$ cat config.mk
export PLATFORM = ihp-sg13g2
export DESIGN_NAME = tpu_layer_sequencer
export DESIGN_NICKNAME = d
export VERILOG_FILES = /design/src/rtl/tpu_layer_sequencer.sv
export SDC_FILE = /design/constraint.sdc
export NUM_CORES = 1
export LEC_CHECK = 0
export ABC_AREA = 1
export ABC_CLOCK_PERIOD_IN_PS = 1100
export BUFFER_PORTS_ARGS = -buffer_cell sg13g2_buf_2
export CORE_UTILIZATION = 40
export DETAILED_ROUTE_END_ITERATION = 10
export PLACE_DENSITY = 0.68
export SLEW_MARGIN = 30
export SYNTH_ARGS = -nofsm -noshare
export SYNTH_HDL_FRONTEND = slang
export SYNTH_SLANG_ARGS = --single-unit
$ cat constraint.sdc
create_clock -name clk -period 1.1 [get_ports clk]
set_input_delay 0.055 -clock clk [delete_from_list [all_inputs] [get_ports clk]]
set_output_delay 0.055 -clock clk [all_outputs]
set_load 0.02 [all_outputs]
$ cat src/rtl/tpu_layer_sequencer.sv
// Layer sequencer: steps NUM_LAYERS engines through clear/run phases in
// order, with a per-layer watchdog, abort, and registered status outputs.
module tpu_layer_sequencer #(
    parameter int          NUM_LAYERS     = 3,
    parameter logic [15:0] TIMEOUT_CYCLES = 16'd20000
) (
    input  logic                  clk,
    input  logic                  iRst_n,
    input  logic                  start,
    input  logic                  abort,
    input  logic [NUM_LAYERS-1:0] layer_done,
    input  logic [NUM_LAYERS-1:0] layer_overflow,
    output logic [NUM_LAYERS-1:0] layer_ena,
    output logic [NUM_LAYERS-1:0] layer_rst_n,
    output logic [1:0]            sel,
    output logic                  busy,
    output logic                  done,
    output logic                  overflow,
    output logic                  error
);

    typedef enum logic [2:0] {
        S_IDLE,
        S_CLEAR,
        S_RUN,
        S_GAP,
        S_FIN,
        S_ERR
    } state_e;

    state_e                state_q, state_d;
    logic [1:0]            sel_q, sel_d;
    logic [15:0]           wdog_q, wdog_d;
    logic                  clr_q, clr_d;
    logic                  done_q, done_d;
    logic                  ovf_q, ovf_d;
    logic                  err_q, err_d;
    logic [NUM_LAYERS-1:0] ena_q, ena_d;
    logic [NUM_LAYERS-1:0] rstn_q, rstn_d;
    logic                  busy_q, busy_d;
    logic [NUM_LAYERS-1:0] sel_oh;
    logic [3:0]            done_pad;
    logic [3:0]            ovf_pad;
    logic                  last_layer;

    // Widen engine flags to the full sel range so indexing is always legal
    always_comb begin
        done_pad   = 4'(layer_done);
        ovf_pad    = 4'(layer_overflow);
        last_layer = (sel_q == 2'(NUM_LAYERS - 1));
    end

    // Next-state logic; abort overrides everything and keeps the flags
    always_comb begin
        state_d = state_q;
        sel_d   = sel_q;
        wdog_d  = wdog_q;
        clr_d   = clr_q;
        done_d  = done_q;
        ovf_d   = ovf_q;
        err_d   = err_q;
        if (abort) begin
            state_d = S_IDLE;
        end else begin
            unique case (state_q)
                S_IDLE, S_FIN, S_ERR: begin
                    if (start) begin
                        state_d = S_CLEAR;
                        sel_d   = '0;
                        clr_d   = 1'b0;
                        done_d  = 1'b0;
                        ovf_d   = 1'b0;
                        err_d   = 1'b0;
                    end
                end
                S_CLEAR: begin
                    if (clr_q) begin
                        state_d = S_RUN;
                        wdog_d  = '0;
                    end else begin
                        clr_d = 1'b1;
                    end
                end
                S_RUN: begin
                    if (done_pad[sel_q]) begin
                        ovf_d = ovf_q | ovf_pad[sel_q];
                        if (last_layer) begin
                            state_d = S_FIN;
                            done_d  = 1'b1;
                        end else begin
                            state_d = S_GAP;
                        end
                    end else if (wdog_q == TIMEOUT_CYCLES - 16'd1) begin
                        state_d = S_ERR;
                        err_d   = 1'b1;
                    end else begin
                        wdog_d = wdog_q + 16'd1;
                    end
                end
                S_GAP: begin
                    state_d = S_CLEAR;
                    sel_d   = sel_q + 2'd1;
                    clr_d   = 1'b0;
                end
                default: state_d = S_IDLE;
            endcase
        end
    end

    // Engine controls decoded from the next state so they can be registered
    always_comb begin
        for (int i = 0; i < NUM_LAYERS; i++) begin
            sel_oh[i] = (sel_d == 2'(i));
        end
        ena_d  = '0;
        rstn_d = '1;
        busy_d = 1'b0;
        unique case (state_d)
            S_CLEAR: begin
                ena_d  = sel_oh;
                rstn_d = ~sel_oh;
                busy_d = 1'b1;
            end
            S_RUN: begin
                ena_d  = sel_oh;
                busy_d = 1'b1;
            end
            S_GAP:   busy_d = 1'b1;
            default: busy_d = 1'b0;
        endcase
    end

    // State and output registers with asynchronous clear
    always_ff @(posedge clk or negedge iRst_n) begin
        if (!iRst_n) begin
            state_q <= S_IDLE;
            sel_q   <= '0;
            wdog_q  <= '0;
            clr_q   <= 1'b0;
            done_q  <= 1'b0;
            ovf_q   <= 1'b0;
            err_q   <= 1'b0;
            ena_q   <= '0;
            rstn_q  <= '1;
            busy_q  <= 1'b0;
        end else begin
            state_q <= state_d;
            sel_q   <= sel_d;
            wdog_q  <= wdog_d;
            clr_q   <= clr_d;
            done_q  <= done_d;
            ovf_q   <= ovf_d;
            err_q   <= err_d;
            ena_q   <= ena_d;
            rstn_q  <= rstn_d;
            busy_q  <= busy_d;
        end
    end

    assign layer_ena   = ena_q;
    assign layer_rst_n = rstn_q;
    assign sel         = sel_q;
    assign busy        = busy_q;
    assign done        = done_q;
    assign overflow    = ovf_q;
    assign error       = err_q;

endmodule

; Yosys cells after proc, flatten, opt, wreduce, memory -nomap -nowiden
; Cells that the tools add are included.
[totals]
regBits = 32
out_inout_bits = 12
[op_classes]
n_addsub = 2
magnitude_cmp = 1
n_eq_ne = 19
n_mux = 31
bitwise_logic = 3
n_reduce_logical = 13
[ops]
columns = operator, n
row1 = 16-bit two-way mux, 3
row2 = 16-bit case mux with 2 select lines, 1
row3 = 3-bit two-way mux, 8
row4 = "16-bit by 1-bit adder with 16-bit output, second input constant", 1
row5 = "16-bit by 15-bit equality test with 1-bit output, second input constant", 1
row6 = 5-bit AND reduction, 3
row7 = "2-bit != test, second input constant", 7
row8 = "3-bit by 2-bit equality test with 1-bit output, second input constant", 4
row9 = 3-bit case mux with 4 select lines, 1
row10 = 1-bit two-way mux, 9
row11 = "3-bit by 1-bit equality test with 1-bit output, second input constant", 2
row12 = "3-bit equality test, second input constant", 2
row13 = 1-bit case mux with 2 select lines, 3
row14 = 3-bit OR reduction, 2
row15 = 1-bit binary-select mux with 2-bit select, 2
row16 = "2-bit equality test, second input constant", 2
row17 = 2-bit two-way mux, 2
row18 = 2-bit case mux with 2 select lines, 1
row19 = 4-bit AND reduction, 1
row20 = 2-bit nonzero test, 2
row21 = 3-bit logical NOT, 1
row22 = "2-bit by 3-bit < comparator with 1-bit output, second input constant", 1
row23 = 3-bit NOT, 1
row24 = 1-bit case mux with 3 select lines, 1
row25 = other kinds (8), 8

; Logic depth before layout (Yosys ltp)
; Gate-level depths: netlist of run 1.
[depth]
ltp_word = 8
depth_mapped = 15
mapped_depth_nobuf = 14

; Worst setup path before layout of run 1
; Ideal clock, no wire load.
[synth_timing]
kind = register to register
start = register sel_q[0] (netlist: sel[0])
end = register wdog_q[12]
setup_ps = 126
t_arrival_ps = 1097
path_slack_ps = -123
stages_incl_launch_ff = 15
path_buffers = 1
cell_sequence = dfrbpq_1 inv_4 nand2_1 nor2b_1 a21oi_1 nand3_1 nand3_1 nand2_1 nand2_1 inv_1 nand2_2 inv_4 buf_8 nand2_1 o21ai_1
[synth_via]
elab_chain_len = 4
[synth_rtl]
columns = item, line
row1 = from (decl), 32  ; logic [1:0] sel_q, sel_d;
row2 = from (signal assigned), 148  ; sel_q <= sel_d;
row3 = 1-bit binary-select mux with 2-bit select, 85  ; if (done_pad[sel_q]) begin
row4 = 1-bit two-way mux (implied by the code), 85
row5 = 2-bit != test (no line), -
row6 = 5-bit AND reduction (no line), -
row7 = to (signal assigned), 149  ; wdog_q <= wdog_d;
row8 = to (decl), 33  ; logic [15:0] wdog_q, wdog_d;
; Every way passes these cells. The select of a mux whose other input is x is not followed.
; A chain may end at the register's enable or synchronous reset.

; Final worst setup path of run 1
[layout_timing]
start = register wdog_q[2]
end = register wdog_q[7]
[layout_via]
elab_chain_len = 4
[layout_rtl]
columns = item, line
row1 = 16-bit by 1-bit adder with 16-bit output, 97  ; wdog_d = wdog_q + 16'd1;
row2 = 16-bit two-way mux, 93  ; end else if (wdog_q == TIMEOUT_CYCLES - 16'd1) begin
row3 = 16-bit two-way mux, 85
row4 = 16-bit case mux with 2 select lines, 65  ; unique case (state_q)
; Several ways; a longest one is shown, not always the timed one. The select of a mux whose other input is x is not followed.

==> metrics.cfg, run 1 <==
[clock_tree]
worstSkewPairLatency_ns = 0.22
root_buffer = buf_4
clk_pin_slew_ns = 0.04
cts_max_level = 3
numCtsBuffers = 9
cts_tree = built
clock_path_buffers = 2
clock-sinks = 32

[finish]
design_area_sq_um = 4490
final_cell_mix = 77 x buf_1, 29 x nand2_2, 28 x buf_2
final_common_cell = buf_1
antenna_cells = 0
synthToLayoutAreaGrowth_pct = 40.5
fillers = 436
multiInputGateArea_sq_um = 1550
final-seq-area_sq_um = 1590
nNetsFinal = 352
layout-drive-gt1-share = 0.349

[die]
core_area_sq_um = 7720
die_h_um = 124
die-area_sq_um = 15500
tap_cells = 0
die_width_um = 124
core.rowCount = 23
start_util = 0.414
ios = 22

[logic_synthesis]
syn_area_sq_um = 3200
synthFlopType = dfrbpq_1
syn_inst = 229
avgSynthCellArea_sq_um = 14.0
ys_warn_count = 1
netlist_top_cells_area = dfrbpq_1 49%, nand2_1 11%, o21ai_1 6.2%, inv_1 5.8%, nor2_1 5.0%
yosysSeqAreaShare = 0.490
yosys.area.top_type_share = 0.490
syn-num-nets = 239
synth.distinct_cells = 26
ys_ff_latch = 32
synth_top_cell_by_area = dfrbpq_1

[drt]
route.detailed.drc = 0
drt_first_pass_iters = 4
vias = 1718
wl_per_cell_um = 17.6
postRouteAntennaNets = 0
wl_um = 6120
drt_iter0_drc = 111
avgViaCountPerCell = 4.95

[timing]
finalCritPeriodShare = 1.11
min_period_ns = 1.22
setup_viol = 23
relSlewSlack = 0.912
drv_fanout = 0
maxSlewViolCount = 0
skew_ns = 0.00636
tns_ns = -1.93
timing.final.ws_setup_ns = -0.125
max_freq_ghz = 0.817
hold_viol = 0
worstMarginPinSlew_ns = 0.221
rsz0062_at_grt = true

[grt]
grt_pass1_wl_um = 10100
grt_max_degree = 9
use_metal4 = 0.000610
grt_use_metal3 = 0.0860
metal2_usage = 0.152
grt_pass1_vias = 1785
overflow = 0
top_usage_layer = Metal2
antenna_found_initial = 0
grt.total_usage = 0.0576

[pwr]
p_seq_frac = 0.561
p_switching_mw = 0.868
clkPwrFrac = 0.188
combPwrFrac = 0.251
p_per_area_nw_per_um2 = 787
leakagePower_nw = 225
ir_worst_vdd_mv = 6.74
switching_share = 0.246
internal_power_mw = 2.67

[placed_design]
io_buffer_count = 21
placed_area_sq_um = 4010
post-place-ws_ns = -0.138
hpwl_um = 4550
gp_congestion = 0.464

[critical_path]
cp.arrival_ns = 1.32
required_ns = 1.19
r2r_cells = 13
start_kind = flop
crit_fanout = 8
crit_path_end_kind = flop
critPathKind = reg -> reg

[worst_hold_path]
worstHoldPathCells = 3
hp-class = in -> reg

[status]
status = complete, but fails checks
violations = setup timing

[run]
maxCapViolations = 0

-- final timing paths --
kind                       startpoint          to  slack, ns
min in group asynchronous      iRst_n   wdog_q[4]       0.08
hold reg to reg              overflow    overflow       0.30
hold / removal                  abort  state_q[0]       0.07
setup reg to reg            wdog_q[2]   wdog_q[7]      -0.12
setup / recovery            wdog_q[2]   wdog_q[7]      -0.12
max in group asynchronous      iRst_n   wdog_q[1]       0.73
-- area by class of cell --
type,instances,area share
Clock buffer,16,0.0404
Inverter,37,0.0509
Multi-Input combinational cell,156,0.346
Sequential cell,32,0.354
Timing Repair Buffer,106,0.209
-- layer usage --
layer / routed length, um / vias up
Metal1: - / 983
Metal2: 3470 / 725
Metal4: 85 / 0
Metal3: 2560 / 10
Metal5: 0 / -
-- synthesized netlist by cell type, types with 2 or more instances --
library cell and count:
and2_1 2, nand2_1 49, inv_1 34, nor2_1 22, nand3b_1 3, nor3_1 8, o21ai_1 22, nor3_2 3
nand4_1 3, nor2b_1 4, nand2b_1 8, nand3_1 9, nand2_2 3, a21oi_1 14, buf_4 2, dfrbpq_1 32
inv_4 2
-- power groups by stage --
stage | Combinational [mW] | Sequential [mW] | Clock, mW
2_1_floorplan | 0.383 | 2.06 | 0
3_3_place_gp | 0.769 | 2.00 | 0
3_5_place_dp | 0.779 | 2.00 | 0
4_1_cts | 0.836 | 1.98 | 0.688
5_1_grt | 0.978 | 2.00 | 0.734
6_report | 0.886 | 1.98 | 0.665
-- logic make-up (layout without fill, tap and decap cells) --
| group | count (synthesis) | in the layout | synth area share |
|---|---|---|---|
| simple gates | 116 | 116 | 0.303 |
| buf+inv | 41 | 159 | 0.0857 |
| xor+xnor | 1 | 1 | 0.00454 |
| mux | 1 | 1 | 0.00568 |
| flops | 32 | 32 | 0.490 |
| compound gates | 38 | 38 | 0.111 |
-- sequential cells by signal, summed over array words and instances (netlist names) --
name         flops
error            1
done             1
state_q          3
busy             1
layer_ena        3
layer_rst_n      3
sel              2
clr_q            1
overflow         1
wdog_q          16
-- critical path, cell delays in order, from the launching register on --
cell      delay (ns)
dfrbpq_2        0.19
nand2_2         0.06
nor3_2          0.11
buf_2           0.11
nand3_1         0.10
nand3_1         0.06
nand2_1         0.06
nand2_2         0.05
inv_2           0.04
nand2_2         0.06
buf_4           0.11
buf_8           0.08
nand2_2         0.04
o21ai_1         0.04
-- per-stage QoR --
stage | hold WS, ns | instances | power, mW | util
global placement | 0.224 | 320 | 2.77 | 0.519
detailed placement | 0.227 | 320 | 2.78 | 0.519
global route | 0.0724 | 347 | 3.71 | 0.582
CTS | 0.0119 | 343 | 3.51 | 0.565
floorplan | 0.111 | 229 | 2.44 | -
finish | 0.0713 | 347 | 3.53 | 0.582
-- what timing repair did --
item / CTS / global route
gates resized for setup: 23 / 25
hold endpoints to repair: 1 / 0
cloned: 0 / 0
hold buffers: 1 / 0
setup buffers: 7 / 6
endpoints found under the setup margin: 23 / 30
pin swaps: 7 / 8
Note: power is estimated with default switching activity, not from simulation.
==> run 2: changes to the inputs <==
--- a/config.mk
+++ b/config.mk
@@ -8,9 +8,11 @@
 export ABC_AREA = 1
 export ABC_CLOCK_PERIOD_IN_PS = 1100
 export BUFFER_PORTS_ARGS = -buffer_cell sg13g2_buf_2
+export CORE_MARGIN = 22
 export CORE_UTILIZATION = 40
 export DETAILED_ROUTE_END_ITERATION = 10
 export PLACE_DENSITY = 0.68
+export RECOVER_POWER = 25
 export SLEW_MARGIN = 30
 export SYNTH_ARGS = -nofsm -noshare
 export SYNTH_HDL_FRONTEND = slang
==> run 2 against run 1 <==
  * The run still ends with setup timing unresolved
  * Worst setup slack got worse by 0.040 ns
  * Sequential share of layout area up 0.66 points
  * First-iteration DRC count is 12% lower
  * Global-route usage decreased by 1.0 points
  * Critical path depth decreased by 1
  * Count of clock-buffer cells in the layout is 3 lower
  * Hold slack gained 0.0078 ns
  * Utilization shrank 1.2 points
  * Wire length shrank 3.8%
  * Sequential cell count stayed put
  * Via count shrank 1.2%
  * Critical path type unchanged
==> metrics.cfg, run 2 (synthesis results as in run 1) <==
[status]
status = complete, but fails checks
violations = setup timing

[timing]
hold_viol = 0
relSlewSlack = 0.914
min_period_ns = 1.26
worstMarginPinSlew_ns = 0.216
drv_fanout = 0
maxSlewViolCount = 0
rsz0062_at_grt = true
skew_ns = 0.00408
timing.final.ws_setup_ns = -0.164
finalCritPeriodShare = 1.15
max_freq_ghz = 0.791
setup_viol = 27

[critical_path]
cp_cell_sequence = nand2_2, nor3_2, buf_2, nand3_1, nand3_1, nand2_1, nand2_2, inv_2, nand2_2, inv_4, buf_2, o21ai_1
r2r_slack_ns = -0.16
max_stage_delay_ns = 0.20
cp.arrival_ns = 1.36
required_ns = 1.20
rr_endpoint = wdog_q[11]
cp_slowest_cell = dfrbpq_2
r2r_cells = 12
crit-reg2reg-launch = wdog_q[0]
path_common_cell = nand2_2
crit_path_end_kind = flop
critPathKind = reg -> reg
crit_fanout = 6
crit_start = wdog_q[0]
path_buf_inv = 4
crit_cells = 12
start_kind = flop
crit_family = simple AND/OR/NAND/NOR gates

[clock_tree]
worstSkewPairLatency_ns = 0.22
cts_tree = built
clock_path_buffers = 2
cts_hold_buf = 0
root_buffer = buf_4
cts_max_level = 3
numCtsBuffers = 9
clk_pin_slew_ns = 0.04
clock-sinks = 32

[finish]
top_register = wdog_q
final_cell_mix = 73 x buf_1, 27 x nand2_1, 26 x buf_2
synthToLayoutAreaGrowth_pct = 38.2
fillers = 449
layout-drive-gt1-share = 0.336
fin_util = 0.569
fin_cells = 342
antenna_cells = 0
largest_reg_flops = 16
nNetsFinal = 350
final_common_cell = buf_1

[worst_hold_path]
min_to = state_q[2]
worstHoldPathCells = 3
hp-class = in -> reg
min-delay-start = abort

[die]
start_util = 0.412
core.rowCount = 23
tap_cells = 0
die-area_sq_um = 17800
core_area_sq_um = 7760
die_h_um = 133
die_width_um = 133
ios = 22

[drt]
wl_per_cell_um = 17.2
wl_um = 5880
vias = 1698
route.detailed.drc = 0
drt_iter0_drc = 98
postRouteAntennaNets = 0
drt_first_pass_iters = 4
avgViaCountPerCell = 4.96

[pwr]
p_seq_frac = 0.568
switching_share = 0.244
clkPwrFrac = 0.178
p_total_mw = 3.50
ir_worst_vdd_mv = 4.45
combPwrFrac = 0.254
internal_power_mw = 2.64
p_switching_mw = 0.853
leakagePower_nw = 231
p_per_area_nw_per_um2 = 791

[grt]
grt_max_degree = 9
antenna_found_initial = 0
overflow = 0
grt_pass1_vias = 1684
grt.total_usage = 0.0473
grt_pass1_wl_um = 9250

[placed_design]
io_buffer_count = 21
dp.cells = 321
gp_congestion = 0.490
hpwl_um = 4460

[run]
maxCapViolations = 0

run 2: cell type report:
class | count | area [sq um] | share of cell area
clock buffers | 13 | 160 | 0.0361
inverters | 37 | 230 | 0.0522
multi-input cells | 156 | 1520 | 0.343
flip-flops and latches | 32 | 1590 | 0.360
repair buffers | 104 | 922 | 0.209
run 2: metrics by stage:
step                      setup TNS (ns)  setup slack, ns  hold WS (ns)  instance area, sq um
after floorplan                   -0.330          -0.0867         0.111                  3280
after global placement             -1.97           -0.110         0.287                  4020
after detailed placement           -2.37           -0.124         0.287                  4020
after CTS                          -2.50           -0.132        0.0651                  4230
after global routing               -5.67           -0.250        0.0709                  4420
final                              -3.51           -0.164        0.0791                  4420
run 2: timing repair:
action	4_1_cts	5_1_grt
pin swaps	1	10
hold endpoints to repair	0	0
setup buffers	0	8
gates resized for setup	11	30
endpoints found under the setup margin	23	29
run 2: worst max-delay path by stage:
stage	to
finish	wdog_q[11]
global route	wdog_q[4]
CTS	layer_ena[0]
detailed placement	layer_ena[0]
global placement	wdog_q[5]
floorplan	wdog_q[14]
run 2: per-layer routing:
layer / track usage / routed length (um) / vias up
Metal5: 0 / 0 / -
Metal4: 0.000535 / 106 / 0
Metal3: 0.0759 / 2490 / 20
Metal2: 0.118 / 3280 / 699
Metal1: - / - / 979
run 2: worst min-delay path, delay by kind of cell:
family | cells | cell delay (ns)
buf+inv | 2 | 0.17
simple gates | 1 | 0.05
run 2: power groups by stage:
| stage | Sequential, mW | Combinational (mW) | Clock, mW |
|---|---|---|---|
| final | 1.99 | 0.888 | 0.622 |
| after global routing | 2.00 | 0.973 | 0.696 |
| after CTS | 1.98 | 0.809 | 0.639 |
| after detailed placement | 2.00 | 0.789 | 0 |
| after global placement | 2.00 | 0.786 | 0 |
| after floorplan | 2.06 | 0.383 | 0 |
==> run 3: changes to the inputs <==
--- a/config.mk
+++ b/config.mk
@@ -11,9 +11,8 @@
 export CORE_MARGIN = 22
 export CORE_UTILIZATION = 40
 export DETAILED_ROUTE_END_ITERATION = 10
-export PLACE_DENSITY = 0.68
+export PLACE_DENSITY = 0.63
 export RECOVER_POWER = 25
-export SLEW_MARGIN = 30
 export SYNTH_ARGS = -nofsm -noshare
 export SYNTH_HDL_FRONTEND = slang
 export SYNTH_SLANG_ARGS = --single-unit
==> run 3 against run 2 <==
  * The run still ends with setup timing unresolved
  * Hold slack improved by 0.0079 ns
  * Combinational power increased by 8.0%
  * Design area increased by 4.8%
  * Critical endpoint is now wdog_q[8]
  * Final cell count increased by 5.0%
  * Critical path depth increased by 3
  * Non-clock buffer count increased by 14
  * Die area unchanged
  * Worst setup slack got worse by 0.045 ns
  * Global-route usage increased by 0.56 points
==> metrics.cfg, run 3 (synthesis results as in run 1) <==
[timing]
hold_ws_ns = 0.0870
setup_viol = 26
maxSlewViolCount = 0
drv_fanout = 0
timing.final.ws_setup_ns = -0.209
min_period_ns = 1.31
max_freq_ghz = 0.764
worstMarginPinSlew_ns = 0.224
rsz0062_at_grt = true
skew_ns = 0.0114
relSlewSlack = 0.911
hold_viol = 0
finalCritPeriodShare = 1.19

[drt]
drt_first_pass_iters = 4
wl_um = 6830
route.detailed.drc = 0
wl_per_cell_um = 19.0
postRouteAntennaNets = 0
avgViaCountPerCell = 5.13
drt_iter0_drc = 96
vias = 1843

[die]
die_width_um = 133
die_h_um = 133
tap_cells = 0
core.rowCount = 23
ios = 22
start_util = 0.412
core_area_sq_um = 7760
die-area_sq_um = 17800

[critical_path]
cp_cell_sequence = inv_4, nand2_2, nor2b_2, a21oi_2, nand3_1, nand3_1, nand2_1, nand2_2, inv_2, nand2_2, buf_8, inv_8, buf_2, nand2_1, o21ai_1
path_common_cell = nand2_2
crit_fanout = 6
crit_start = sel[0]
start_kind = flop
crit-reg2reg-launch = sel[0]
path_buf_inv = 5
cp_slowest_cell = dfrbpq_2
required_ns = 1.18
crit_family = simple AND/OR/NAND/NOR gates
crit_path_end_kind = flop
max_stage_delay_ns = 0.21
cp.arrival_ns = 1.39
r2r_slack_ns = -0.21
critPathKind = reg -> reg

[pwr]
ir_worst_vdd_mv = 9.74
p_per_area_nw_per_um2 = 785
leakagePower_nw = 218
p_total_mw = 3.64

[grt]
antenna_found_initial = 0
overflow = 0
grt_pass1_wl_um = 10600
grt_max_degree = 9
grt.total_usage = 0.0529
grt_pass1_vias = 1828

[clock_tree]
clk_pin_slew_ns = 0.05
root_buffer = buf_4
clock-sinks = 32
cts_hold_buf = 0
worstSkewPairLatency_ns = 0.23
numCtsBuffers = 9
cts_max_level = 3
cts_tree = built
clock_path_buffers = 2

[placed_design]
gp_congestion = 0.479
placed_area_sq_um = 4020
hpwl_um = 4740
io_buffer_count = 21

[run]
maxCapViolations = 0

[worst_hold_path]
min-delay-start = abort
hp-class = in -> reg

[finish]
top_register = wdog_q
design_area_sq_um = 4630
largest_reg_flops = 16
final_cell_mix = 83 x buf_1, 33 x buf_2, 29 x nand2_1
antenna_cells = 0
nNetsFinal = 364
synthToLayoutAreaGrowth_pct = 44.9
final_common_cell = buf_1
layout-drive-gt1-share = 0.354

[status]
violations = setup timing
status = complete, but fails checks

[run 3: path summary, 6_finish.rpt]
check,end,cells past startpoint
worst max-delay path,wdog_q[8],15
min in group asynchronous,wdog_q[11],1
worst min register to register,overflow,2
max in group asynchronous,sel[1],3
worst min-delay path,state_q[2],3
worst max register to register,wdog_q[8],15
[run 3: per-layer routing]
layer   GRT usage  up-vias  wire (um)
Metal1          -     1013          -
Metal2      0.146      796       4030
Metal3     0.0747       34       2640
Metal4          0        0        166
Metal5          0        -          0
[run 3: area by class of cell]
cell class	count	area [sq um]
fill	453	3130
inverter	37	254
sequential	32	1590
clock buffer	16	181
multi-input combinational	156	1530
timing repair buffer	118	1080
[run 3: tightest hold or removal path: stages]
cell and delay (ns):
buf_2 0.07, buf_1 0.10, nor2_1 0.05
[run 3: repair_timing]
action,4_1_cts,5_1_grt
endpoints found under the setup margin,23,29
setup buffers,17,10
pin swaps,5,19
gates cloned,0,0
gates resized for setup,21,38
[run 3: through the flow]
stage / TNS (ns) / utilization / instances / worst slack [ns]
floorplan: -0.330 / - / 229 / -0.0867
global placement: -2.80 / 0.518 / 321 / -0.174
detailed placement: -2.99 / 0.518 / 321 / -0.153
CTS: -2.10 / 0.571 / 353 / -0.130
global route: -6.22 / 0.597 / 359 / -0.329
finish: -3.07 / 0.597 / 359 / -0.209
[run 3: where the power goes]
| part | internal, mW | switching, mW |
|---|---|---|
| clock network | 0.371 | 0.313 |
| logic | 0.431 | 0.528 |
| registers | 1.91 | 0.0881 |
